<file path="config.mk">
export PLATFORM = asap7
export DESIGN_NAME = pong_game_ctrl
export DESIGN_NICKNAME = d
export VERILOG_FILES = /design/src/rtl/pong_game_ctrl.sv
export SDC_FILE = /design/constraint.sdc
export NUM_CORES = 1
export LEC_CHECK = 0
export BUFFER_PORTS_ARGS = -buffer_cell BUFx2_ASAP7_75t_R
export CORE_ASPECT_RATIO = 0.6
export CORE_MARGIN = 2
export CORE_UTILIZATION = 49
export CORNER = BC
export CTS_CLUSTER_SIZE = 16
export DETAILED_ROUTE_END_ITERATION = 10
export PLACE_DENSITY = 0.68
export SLEW_MARGIN = 20
export SYNTH_ARGS = -nofsm -noshare
export SYNTH_HDL_FRONTEND = slang
export SYNTH_SLANG_ARGS = --single-unit
export TNS_END_PERCENT = 30
</file>
<file path="constraint.sdc">
# times in ps, capacitances in fF
create_clock -name CLK_100MHz -period 681 [get_ports CLK_100MHz]
set_clock_uncertainty 15 [all_clocks]
set_input_delay 34.05 -clock CLK_100MHz [delete_from_list [all_inputs] [get_ports CLK_100MHz]]
set_output_delay 34.05 -clock CLK_100MHz [all_outputs]
set_load 2 [all_outputs]
</file>
<file path="src/rtl/pong_game_ctrl.sv">
// Pong game-state controller: synchronises start/goal inputs and sequences the
// match through serve, play, point and win, driving the divider's start/win/score controls.
module pong_game_ctrl #(
  parameter int WIN_SCORE   = 7,
  parameter int SCORE_W     = 4,
  parameter int SERVE_DELAY = 50000000,
  parameter int DLY_W       = 26
) (
  input  logic               CLK_100MHz,
  input  logic               Reset,
  input  logic               btn_start,
  input  logic               goal_l,
  input  logic               goal_r,
  output logic               start,
  output logic               win,
  output logic               score,
  output logic [SCORE_W-1:0] score_l,
  output logic [SCORE_W-1:0] score_r,
  output logic               winner
);

  typedef enum logic [2:0] {IDLE, SERVE, PLAY, POINT, WON} state_t;

  localparam logic [DLY_W-1:0]   DLY_LOAD = DLY_W'(SERVE_DELAY - 1);
  localparam logic [SCORE_W-1:0] WIN_VAL  = SCORE_W'(WIN_SCORE);

  state_t            state, next_state;
  logic [DLY_W-1:0]  dly_cnt;
  logic [2:0]        in_s1, in_s2, in_prev;
  logic [2:0]        in_ev;
  logic              btn_ev, gl_ev, gr_ev;
  logic              win_reached;
  logic              start_d, win_d, score_d, winner_d;

  // bit 0 = btn_start, bit 1 = goal_l, bit 2 = goal_r
  always_ff @(posedge CLK_100MHz or posedge Reset) begin
    if (Reset) begin
      in_s1   <= '0;
      in_s2   <= '0;
      in_prev <= '0;
    end else begin
      in_s1   <= {goal_r, goal_l, btn_start};
      in_s2   <= in_s1;
      in_prev <= in_s2;
    end
  end

  assign in_ev  = in_s2 & ~in_prev;
  assign btn_ev = in_ev[0];
  assign gl_ev  = in_ev[1];
  assign gr_ev  = in_ev[2];

  assign win_reached = (score_l == WIN_VAL) || (score_r == WIN_VAL);

  always_ff @(posedge CLK_100MHz or posedge Reset) begin
    if (Reset) state <= IDLE;
    else       state <= next_state;
  end

  always_comb begin
    next_state = state;
    case (state)
      IDLE:    if (btn_ev) next_state = SERVE;
      SERVE:   if (dly_cnt == '0) next_state = PLAY;
      PLAY:    if (gl_ev || gr_ev) next_state = POINT;
      POINT:   next_state = win_reached ? WON : SERVE;
      WON:     if (btn_ev) next_state = IDLE;
      default: next_state = IDLE;
    endcase
  end

  // Outputs are decoded from the upcoming state so they change on the entering edge.
  always_comb begin
    start_d  = (next_state == PLAY) || (next_state == POINT) || (next_state == WON);
    win_d    = (next_state == WON);
    score_d  = (next_state == POINT);
    winner_d = 1'b0;
    if (next_state == WON) begin
      if (state == POINT) winner_d = (score_r == WIN_VAL);
      else                winner_d = winner;
    end
  end

  always_ff @(posedge CLK_100MHz or posedge Reset) begin
    if (Reset) begin
      start  <= 1'b0;
      win    <= 1'b0;
      score  <= 1'b0;
      winner <= 1'b0;
    end else begin
      start  <= start_d;
      win    <= win_d;
      score  <= score_d;
      winner <= winner_d;
    end
  end

  always_ff @(posedge CLK_100MHz or posedge Reset) begin
    if (Reset) begin
      dly_cnt <= '0;
    end else if (state != SERVE && next_state == SERVE) begin
      dly_cnt <= DLY_LOAD;
    end else if (state == SERVE && dly_cnt != '0) begin
      dly_cnt <= dly_cnt - 1'b1;
    end
  end

  // goal_l has priority when both goals land in the same cycle.
  always_ff @(posedge CLK_100MHz or posedge Reset) begin
    if (Reset) begin
      score_l <= '0;
      score_r <= '0;
    end else if (state == IDLE && btn_ev) begin
      score_l <= '0;
      score_r <= '0;
    end else if (state == PLAY) begin
      if (gl_ev) begin
        if (score_r < WIN_VAL) score_r <= score_r + 1'b1;
      end else if (gr_ev) begin
        if (score_l < WIN_VAL) score_l <= score_l + 1'b1;
      end
    end
  end

endmodule
</file>
## Word level (Yosys, flattened, before mapping)

Index checks and enable logic that the tools add are counted.

- Flip-flop bits (word level): 50
- Bits of input ports: 5

- $add $sub $neg: 3
- Order comparisons: 2
- Equal/unequal tests: 13
- Multiplexer cells: 19
- Bitwise logic cells: 2
- Reductions and logical operators: 18

Operator list:

| cell | number |
|---|---|
| $mux 26 | 2 |
| $mux 4 | 9 |
| $logic_not 26->1 | 1 |
| $reduce_bool 26->1 | 1 |
| $sub 26x1->26 const B | 1 |
| $mux 3 | 5 |
| $pmux 3 s5 | 1 |
| $eq 3x2->1 const B | 4 |
| $reduce_bool 2->1 | 6 |
| $add 4x1->4 const B | 2 |
| $eq 4x3->1 const B | 2 |
| $lt 4x3->1 const B | 2 |
| $eq 3x1->1 const B | 2 |
| $eq 3x3->1 const B | 2 |
| $logic_or 1x1->1 | 4 |
| $ne 2x1->1 const B | 2 |
| $reduce_and 4->1 | 1 |
| $and 3x3->3 | 1 |
| $logic_and 1x1->1 | 3 |
| $logic_not 3->1 | 1 |
| $ne 3x1->1 const B | 1 |
| $not 3->3 | 1 |
| $reduce_and 3->1 | 1 |
| $mux 1 | 2 |

## Depth between registers and ports, before layout

Gate-level depths: netlist of the first run.

- Depth in word-level cells: 8
- Gate-level depth with buffers: 9
- Depth with buffers taken out: 7

## Least setup slack after synthesis of the first run

Ideal clock, no wire load.

- Path kind: reg-to-reg
- From: register dly_cnt[12]
- To: register dly_cnt[17]
- Library setup time: 14.6 ps
- Arrival: 204.4 ps
- Data required time: 651.4 ps
- Setup slack: 446.9 ps
- Cell stages (with the launch flop): 9
- Buffers on the path: 1
- Cells stage by stage: DFFASRHQNx1 AND3x1 AND5x2 NAND3x2 AOI21x1 INVx3 BUFx12f NAND3x1 AO21x2

- Cells in the longest elaborated chain, start to end: 6
- Elaborated cells between the ends (all ways): 11
- Classes of those cells: 1 x add/sub; 1 x eq/ne; 4 x mux; 5 x reduce/logical

Ends and longest elaborated chain:

| what | RTL line | RTL |
|---|---|---|
| start, declared | 28 | `logic [DLY_W-1:0] dly_cnt;` |
| start signal, assigned | 104 | `dly_cnt <= dly_cnt - 1'b1;` |
| $logic_not 26->1 * | 64 | `SERVE: if (dly_cnt == '0) next_state = PLAY;` |
| $mux 3 * | 64 |  |
| $pmux 3 s5 * | 62 | `case (state)` |
| via next_state[0] | 27 | `state_t state, next_state;` |
| $eq 3x1->1 * | 101 | `end else if (state != SERVE && next_state == SERVE) begin` |
| $logic_and 1x1->1 * | 101 |  |
| $mux 26 / $reduce_bool 2->1 (equally long branches) | n/a |  |

Mark *: on every way through the listed nets, which the timed path passes. The rest lies on a longest branch. The select of a mux whose other input is x is not followed.
A chain may end at the register's enable or synchronous reset.

## Worst setup path in the final report of the first run

- From: register dly_cnt[0]
- To: register dly_cnt[2]

- Cells in the longest elaborated chain, start to end: 6
- Elaborated cells between the ends (all ways): 11
- Classes of those cells: 1 x add/sub; 1 x eq/ne; 4 x mux; 5 x reduce/logical

Ends and longest elaborated chain:

| what |
|---|
| branches (longest 6 deep; another with $sub 26x1->26) |

Several ways; the timed one is not identified. The select of a mux whose other input is x is not followed.

==> impl_metrics.env, run 1 <==
export IMPL_grt_pass1_vias=2409
export IMPL_cts_resized=0
export IMPL_max_stage_delay_ps=59
export IMPL_placed_area_um2=42.5
export IMPL_fin_area_um2=43.9
export IMPL_r2r_slack_ps=413
export IMPL_rsz0062_at_grt="no"
export IMPL_dp_hpwl_um=536
export IMPL_seq_area_frac_synth=0.478
export IMPL_fin_nets=343
export IMPL_finish_utilization=0.592
export IMPL_worst_hold_path_type="input port to asynchronous set/reset pin"
export IMPL_hold_violations=0
export IMPL_synth_distinct_cells=36
export IMPL_grtUsageTotal=0.0541
export IMPL_power_density_mw_per_mm2=5680
export IMPL_gp_congestion=0.545
export IMPL_viasPerCell=7.33
export IMPL_clk_pin_slew_worst_paths_ps=21
export IMPL_crit_buf_inv=0
export IMPL_mostFrequentLayoutCells="DFFASRHQNx1, TIEHIx1, INVx1, BUFx2, AND4x1"
export IMPL_cts_root_buf="BUFx4"
export IMPL_clockBufferDepth=2
export IMPL_drtPass1Iterations=2
export IMPL_post_route_period_util=0.394
export IMPL_die_area_um2=169
export IMPL_vias=2838
export IMPL_critical_path_most_common_cell="AND4x1"
export IMPL_tns_ps=0
export IMPL_wl_um=741
export IMPL_crit_path_max_fanout=20
export IMPL_grt_max_degree=50
export IMPL_cts_setup_buffers=0
export IMPL_postCtsHoldBufs=9
export IMPL_maxCapViolCount=0
export IMPL_start_util=0.524
export IMPL_worstSkewPairLatency_ps=44
export IMPL_avgSynthCellArea_um2=0.146
export IMPL_power_uw=249
export IMPL_synthToLayoutAreaGrowth_pct=13.0
export IMPL_r2r_cells=6
export IMPL_max_vdd_ir_drop_mv=1.37
export IMPL_crit_slowest_cell="DFFASRHQNx1"
export IMPL_leakage_uw=0.0209
export IMPL_reg2reg_to="dly_cnt[2]$_DFFE_PP0P_"
export IMPL_r2r_start="dly_cnt[0]$_DFFE_PP0P_"
export IMPL_cts_sinks=49
export IMPL_slew_headroom=0.635
export IMPL_numCtsBuffers=5
export IMPL_yosysTopAreaCell="DFFASRHQNx1"
export IMPL_status="finished clean"
export IMPL_drtIter0Drc=117
export IMPL_post_synth_instance_area_um2=38.9
export IMPL_cts_tree="done"
export IMPL_nFillCells=387
export IMPL_netlist_instances=267
export IMPL_path_cells="AND4x1 > AND4x1 > NAND3x2 > AND2x2 > OA211x2 > AOI211x1"
export IMPL_drive_gt1_frac=0.248
export IMPL_yosysWarningCount=1
export IMPL_postRouteAntennaNets=0
export IMPL_num_rows=24
export IMPL_drv_slew=0
export IMPL_required_ps=698
export IMPL_post_synth_top_area_fraction=0.478
export IMPL_critPathLaunch="dly_cnt[0]$_DFFE_PP0P_"
export IMPL_die_y_um=10.9
export IMPL_num_io_pins=17
export IMPL_synthArstFlopShare=1.00
export IMPL_end_kind="flip-flop"
export IMPL_worst_slew_pin_slew_ps=117
export IMPL_gr_total_overflow=0
export IMPL_cp_arrival_ps=286
export IMPL_port_buffers=16
export IMPL_setup_viol=0
export IMPL_crit_family="simple AND/OR/NAND/NOR gates"
export IMPL_h_tree_depth=2
export IMPL_criticalPathCategory="flip-flop to flip-flop"
export IMPL_finalCriticalPeriod_ps=268
export IMPL_route_detailed_drc=0
export IMPL_synth_area_top_cells="DFFASRHQNx1, AND4x1, INVx1, AND3x1, OA211x2"
export IMPL_ys_ff_latch=49
export IMPL_core_um2=74.2
export IMPL_routedWlPerCell_um=1.91
export IMPL_die_x_um=15.5
export IMPL_yosys_most_used_dff="DFFASRHQNx1"
export IMPL_diodes=0
export IMPL_fmax_ghz=3.73
export IMPL_cp_start_kind="flip-flop"
export IMPL_grt_pass1_wl_mm=1.21
## flip-flops by register name, indices dropped and copies added (netlist names)
name     cells
dly_cnt     26
state        3
start        1
in_prev      3
in_s1        3
score        1
score_r      4
winner       1
in_s2        3
score_l      4
## cells in the mapped netlist, drive strengths merged, types with 6 or more instances
cell	number
OR3	7
AO21	18
AND3	17
NOR2	10
AND4	26
AOI21	8
AND5	7
OA211	10
OA21	8
BUF	10
NAND2	11
OR2	6
AND2	8
INV	47
DFFASRHQN	49
## per-layer routing
layer  up-vias  wire length, um  global-route usage
M2        1589              326               0.144
M7           -                0                   0
M3         203              328              0.0932
M6           0                0                   0
M4          19               77              0.0175
M1        1027                -                   -
M5           0                8             0.00840
## worst max path at each step
stage | end | depth (start not counted)
detailed placement | dly_cnt[2]$_DFFE_PP0P_ | 6
finish | dly_cnt[2]$_DFFE_PP0P_ | 6
floorplan | dly_cnt[17]$_DFFE_PP0P_ | 8
global placement | dly_cnt[2]$_DFFE_PP0P_ | 6
global route | dly_cnt[2]$_DFFE_PP0P_ | 6
CTS | dly_cnt[2]$_DFFE_PP0P_ | 6
## worst register-to-register path, stage by stage, from the launching register on
cell and delay (ps):
DFFASRHQNx1 59, AND4x1 39, AND4x1 34, NAND3x2 13, AND2x2 38, OA211x2 48, AOI211x1 10
## logic make-up (layout without fill, tap and decap cells)
| group | Yosys count | in the layout | synth area share |
|---|---|---|---|
| other | 1 | 49 | 0.00112 |
| AOI/OAI and AO/OA | 57 | 57 | 0.165 |
| buffers and inverters | 57 | 81 | 0.0832 |
| and+or+nand+nor | 101 | 101 | 0.264 |
| DFF | 49 | 49 | 0.478 |
| xor gates and xnor gates | 2 | 2 | 0.00825 |
## power breakdown
| group | internal [uW] | switching [uW] |
|---|---|---|
| clock | 21.5 | 36.2 |
| combinational | 30.3 | 30.4 |
| sequential | 106 | 25.4 |
| total | 157 | 92.0 |
## area by class of cell
class                   instances  area (um2)  share of cell area
clock buffers                   6       0.583              0.0133
clock inverters                 2       0.175             0.00398
inverters                      47        2.11              0.0481
multi-input cells             160        17.0               0.388
flip-flops and latches         49        18.6               0.423
well taps                      48        1.40              0.0319
tie cells                      49        2.14              0.0488
repair buffers                 26        1.91              0.0435
## stage by stage
stage / cells / setup WS, ps / hold WS (ps)
after floorplan: 315 / 447 / 9.08
after global placement: 370 / 420 / 15.9
after detailed placement: 370 / 419 / 16.1
after CTS: 387 / 417 / 6.19
after global routing: 387 / 409 / 4.18
final: 387 / 413 / 1.46
Power figures use the tool's default switching activity.
==> run 2, diff against run 1 <==
- PLACE_DENSITY: 0.68 -> 0.71
- clock period: 681 -> 240 ps (I/O delays scaled with it)
==> impl_metrics.env, run 2 (synthesis gave the netlist of run 1 again) <==
export IMPL_status="finished clean"
export IMPL_hold_slack_ps=2.04
export IMPL_placed_area_um2=46.0
export IMPL_viasPerCell=6.92
export IMPL_tns_ps=0
export IMPL_grt_pass1_vias=2636
export IMPL_gp_congestion=0.588
export IMPL_largest_reg_flops=26
export IMPL_num_io_pins=17
export IMPL_start_util=0.524
export IMPL_critPathLaunch="dly_cnt[2]$_DFFE_PP0P_"
export IMPL_cp_arrival_ps=253
export IMPL_power_switching_uw=277
export IMPL_crit_path_max_fanout=9
export IMPL_end_kind="flip-flop"
export IMPL_cts_sinks=49
export IMPL_diodes=0
export IMPL_fin_nets=390
export IMPL_top_register="dly_cnt"
export IMPL_drt_m2_wl_um=355
export IMPL_clockBufferDepth=2
export IMPL_p_int_uw=490
export IMPL_post_route_period_util=0.983
export IMPL_switching_share=0.361
export IMPL_wl_m3_um=358
export IMPL_m4WireLength_um=96
export IMPL_nFillCells=374
export IMPL_grtUsageTotal=0.0595
export IMPL_drive_gt1_frac=0.342
export IMPL_maxCapViolCount=0
export IMPL_postRouteAntennaNets=0
export IMPL_leakage_uw=0.0258
export IMPL_numCtsBuffers=5
export IMPL_hold_violations=0
export IMPL_cp_start_kind="flip-flop"
export IMPL_criticalPathCategory="flip-flop to flip-flop"
export IMPL_worst_slew_pin_slew_ps=125
export IMPL_die_x_um=15.5
export IMPL_drtPass1Iterations=3
export IMPL_reg_top3="dly_cnt: 26 flops, score_l: 4 flops, score_r: 4 flops"
export IMPL_final_cells=434
export IMPL_worst_hold_path_type="input port to asynchronous set/reset pin"
export IMPL_wl_um=823
export IMPL_drv_slew=0
export IMPL_clk_pin_slew_worst_paths_ps=22
export IMPL_route_detailed_drc=0
export IMPL_post_place_cells=409
export IMPL_fmax_ghz=4.24
export IMPL_max_vdd_ir_drop_mv=3.89
export IMPL_cts_tree="done"
export IMPL_routedWlPerCell_um=1.90
export IMPL_gr_total_overflow=0
export IMPL_setup_viol=0
export IMPL_die_area_um2=169
export IMPL_h_tree_depth=2
export IMPL_clkPwrFrac=0.218
export IMPL_mostFrequentLayoutCells="DFFASRHQNx1, TIEHIx1, INVx1, BUFx3, BUFx2"
export IMPL_rsz0062_at_grt="no"
export IMPL_num_rows=24
export IMPL_grt_max_degree=50
export IMPL_combPwrFrac=0.335
export IMPL_worstSkewPairLatency_ps=44
export IMPL_core_um2=74.2
export IMPL_finalCriticalPeriod_ps=236
export IMPL_port_buffers=16
export IMPL_cts_setup_buffers=0
export IMPL_grt_pass1_wl_mm=1.32
export IMPL_cts_root_buf="BUFx4"
export IMPL_synthToLayoutAreaGrowth_pct=23.6
export IMPL_dp_hpwl_um=620
export IMPL_required_ps=257
export IMPL_vias=3005
export IMPL_fin_area_um2=48.1
export IMPL_finish_utilization=0.648
export IMPL_die_y_um=10.9
export IMPL_r2r_start="dly_cnt[2]$_DFFE_PP0P_"
export IMPL_p_seq_frac=0.447
export IMPL_drtIter0Drc=92
export IMPL_power_density_mw_per_mm2=16000
export IMPL_slew_headroom=0.609
[run 2: cell count changes in the layout (fill, tap and decap cells not counted), moves of 2 or more]
cell	change
BUFx2	+8
BUFx6f	+2
BUFx3	+37
INVx4	-2
[run 2: cell type report]
type,count,area (um2),area share
tie cells,49,2.14,0.0446
multi-input cells,160,17.0,0.355
clock inverters,2,0.175,0.00364
inverters,47,2.11,0.0440
clock buffers,6,0.583,0.0121
repair buffers,73,6.02,0.125
well taps,48,1.40,0.0291
flip-flops and latches,49,18.6,0.387
[run 2: what timing repair did]
item	4_1_cts	5_1_grt
hold buffers	17	0
resized for setup	0	1
endpoints found under the hold margin	52	0
endpoints found under the setup margin	0	1
[run 2: power by group through the flow]
stage	Combinational [uW]	Sequential [uW]	Clock (uW)
after global placement	246	350	0
final	257	343	167
after CTS	255	343	167
after detailed placement	248	351	0
after floorplan	168	364	0
after global routing	268	347	177
[run 2: per-stage QoR]
| stage | total power [uW] | setup slack, ps |
|---|---|---|
| CTS | 765 | 3.21 |
| global route | 792 | 0.168 |
| detailed placement | 599 | 5.20 |
| finish | 768 | 4.03 |
| floorplan | 533 | 5.92 |
| global placement | 596 | 9.53 |
[run 2: worst max-delay path: stages (launching register included)]
cell and delay [ps]:
DFFASRHQNx1 58, AND4x1 29, AND4x1 29, NAND3x2 12, AND2x2 28, BUFx3 22, AOI211x1 11, OR2x2 17
[run 2: final timing paths]
kind | endpoint | cells after the start | slack [ps]
setup reg to reg | dly_cnt[16]$_DFFE_PP0P_ | 7 | 4
setup / recovery | dly_cnt[16]$_DFFE_PP0P_ | 7 | 4
hold reg to reg | in_s2[2]$_DFF_PP0_ | 1 | 18
min in group CLK_100MHz | in_s1[0]$_DFF_PP0_ | 6 | 9
max in group asynchronous | dly_cnt[25]$_DFFE_PP0P_ | 5 | 171
hold / removal | in_s1[0]$_DFF_PP0_ | 5 | 2
[run 2: layer usage]
metal  GRT usage  vias up
M5        0.0103        2
M1             -     1121
M3         0.103      196
M2         0.157     1667
M6             0        0
M7             0        -
M4        0.0194       19
==> run 3, diff against run 2 <==
- CORE_MARGIN: 2 -> 1.5
==> impl_metrics.env, run 3 (synthesis gave the netlist of run 1 again) <==
export IMPL_vias=3042
export IMPL_gp_congestion=0.585
export IMPL_grt_max_degree=19
export IMPL_die_area_um2=144
export IMPL_drv_slew=0
export IMPL_end_kind="flip-flop"
export IMPL_cts_sinks=49
export IMPL_finalCriticalPeriod_ps=236
export IMPL_reg2reg_to="dly_cnt[12]$_DFFE_PP0P_"
export IMPL_route_detailed_drc=0
export IMPL_numCtsBuffers=5
export IMPL_grtUsageTotal=0.0711
export IMPL_cp_arrival_ps=264
export IMPL_num_io_pins=17
export IMPL_required_ps=268
export IMPL_r2r_slack_ps=4
export IMPL_wl_um=805
export IMPL_top_register="dly_cnt"
export IMPL_cp_start_kind="flip-flop"
export IMPL_tns_ps=0
export IMPL_holdPathEnd="in_s1[1]$_DFF_PP0_"
export IMPL_r2r_start="dly_cnt[2]$_DFFE_PP0P_"
export IMPL_worst_hold_path_type="input port to flip-flop"
export IMPL_min_from="goal_l"
export IMPL_grt_pass1_vias=2670
export IMPL_power_density_mw_per_mm2=16200
export IMPL_grt_pass1_wl_mm=1.30
export IMPL_die_y_um=9.90
export IMPL_synthToLayoutAreaGrowth_pct=25.9
export IMPL_worst_slew_pin_slew_ps=78.7
export IMPL_mostFrequentLayoutCells="DFFASRHQNx1, TIEHIx1, INVx1, BUFx3, BUFx2"
export IMPL_drtIter0Drc=38
export IMPL_status="finished clean"
export IMPL_viasPerCell=6.91
export IMPL_port_buffers=16
export IMPL_hold_slack_ps=8.38
export IMPL_h_tree_depth=2
export IMPL_routedWlPerCell_um=1.83
export IMPL_post_route_period_util=0.984
export IMPL_die_x_um=14.5
export IMPL_rsz0062_at_grt="yes"
export IMPL_core_um2=77.3
export IMPL_cts_tree="done"
export IMPL_hold_depth=6
export IMPL_postRouteAntennaNets=0
export IMPL_setup_viol=0
export IMPL_max_vdd_ir_drop_mv=4.34
export IMPL_clk_pin_slew_worst_paths_ps=24
export IMPL_reg_top3="dly_cnt: 26 flops, score_l: 4 flops, score_r: 4 flops"
export IMPL_crit_path_max_fanout=6
export IMPL_worstSkewPairLatency_ps=45
export IMPL_slew_headroom=0.754
export IMPL_maxCapViolCount=0
export IMPL_r2r_cells=7
export IMPL_dp_hpwl_um=603
export IMPL_drtPass1Iterations=4
export IMPL_finish_utilization=0.633
export IMPL_diodes=0
export IMPL_cts_root_buf="BUFx4"
export IMPL_num_rows=25
export IMPL_hold_violations=0
export IMPL_leakage_uw=0.0260
export IMPL_start_util=0.503
export IMPL_largest_reg_flops=26
export IMPL_clockBufferDepth=2
export IMPL_drive_gt1_frac=0.351
export IMPL_fmax_ghz=4.23
export IMPL_criticalPathCategory="flip-flop to flip-flop"
export IMPL_gr_total_overflow=0
export IMPL_fin_nets=394
run 3: cell types whose count changed in the layout (fill, tap and decap cells not counted):
| cell | before | now |
|---|---|---|
| BUFx6f | 2 | 1 |
| AND2x4 | 0 | 1 |
| AND3x2 | 0 | 1 |
| CKINVDCx5p33 | 0 | 2 |
| BUFx3 | 38 | 41 |
| AND2x2 | 8 | 7 |
| AND3x1 | 17 | 16 |
| INVx3 | 3 | 2 |
| BUFx2 | 34 | 35 |
run 3: layer usage:
metal / routed length, um / part of all wire / vias to the layer above / track usage
M3: 360 / 0.45 / 205 / 0.127
M1: - / - / 1129 / -
M5: 9 / 0.011 / 0 / 0.0114
M4: 91 / 0.11 / 17 / 0.0214
M7: 0 / 0 / - / 0
M6: 0 / 0 / 0 / 0
M2: 343 / 0.43 / 1691 / 0.187
run 3: area by class of cell:
cell class / count / area, um2
clock buffer: 5 / 0.510
clock inverter: 3 / 0.744
fill: 411 / 28.3
inverter: 47 / 2.11
multi-input combinational: 160 / 17.1
sequential: 49 / 18.6
tap: 50 / 1.46
tie: 49 / 2.14
timing repair buffer: 77 / 6.28
run 3: worst max-delay path by stage:
stage / to / slack [ps] / cells past startpoint / startpoint
2_1_floorplan: dly_cnt[17]$_DFFE_PP0P_ / 6 / 8 / dly_cnt[12]$_DFFE_PP0P_
3_3_place_gp: dly_cnt[23]$_DFFE_PP0P_ / 6 / 7 / dly_cnt[2]$_DFFE_PP0P_
3_5_place_dp: dly_cnt[23]$_DFFE_PP0P_ / 6 / 7 / dly_cnt[2]$_DFFE_PP0P_
4_1_cts: dly_cnt[23]$_DFFE_PP0P_ / 2 / 7 / dly_cnt[2]$_DFFE_PP0P_
5_1_grt: dly_cnt[18]$_DFFE_PP0P_ / -1 / 7 / dly_cnt[2]$_DFFE_PP0P_
6_report: dly_cnt[12]$_DFFE_PP0P_ / 4 / 7 / dly_cnt[2]$_DFFE_PP0P_
run 3: critical path, stage by stage (launching register included):
cell,delay [ps]
DFFASRHQNx1,57
BUFx3,19
AND5x2,28
AND4x1,33
AND3x2,29
INVx1,7
OR4x1,26
AO21x2,17
run 3: repair_timing:
item | in CTS | in global routing
endpoints found under the setup margin | 0 | 13
hold buffers | 19 | 0
endpoints found under the hold margin | 17 | 0
setup buffers | 0 | 4
gates resized for setup | 0 | 3
run 3: power by group:
group / internal [uW] / total (uW) / switching, uW
clock: 62.5 / 179 / 117
sequential: 299 / 341 / 41.4
combinational: 141 / 273 / 132
total: 503 / 793 / 290
run 3: stage by stage:
step	worst slack (ps)	cell area [um2]	total power, uW	instances
finish	3.83	48.9	793	440
global route	-1.27	48.9	819	440
CTS	1.76	48.5	773	436
detailed placement	5.81	45.9	593	409
global placement	6.08	45.9	589	409
floorplan	5.92	41.0	533	315
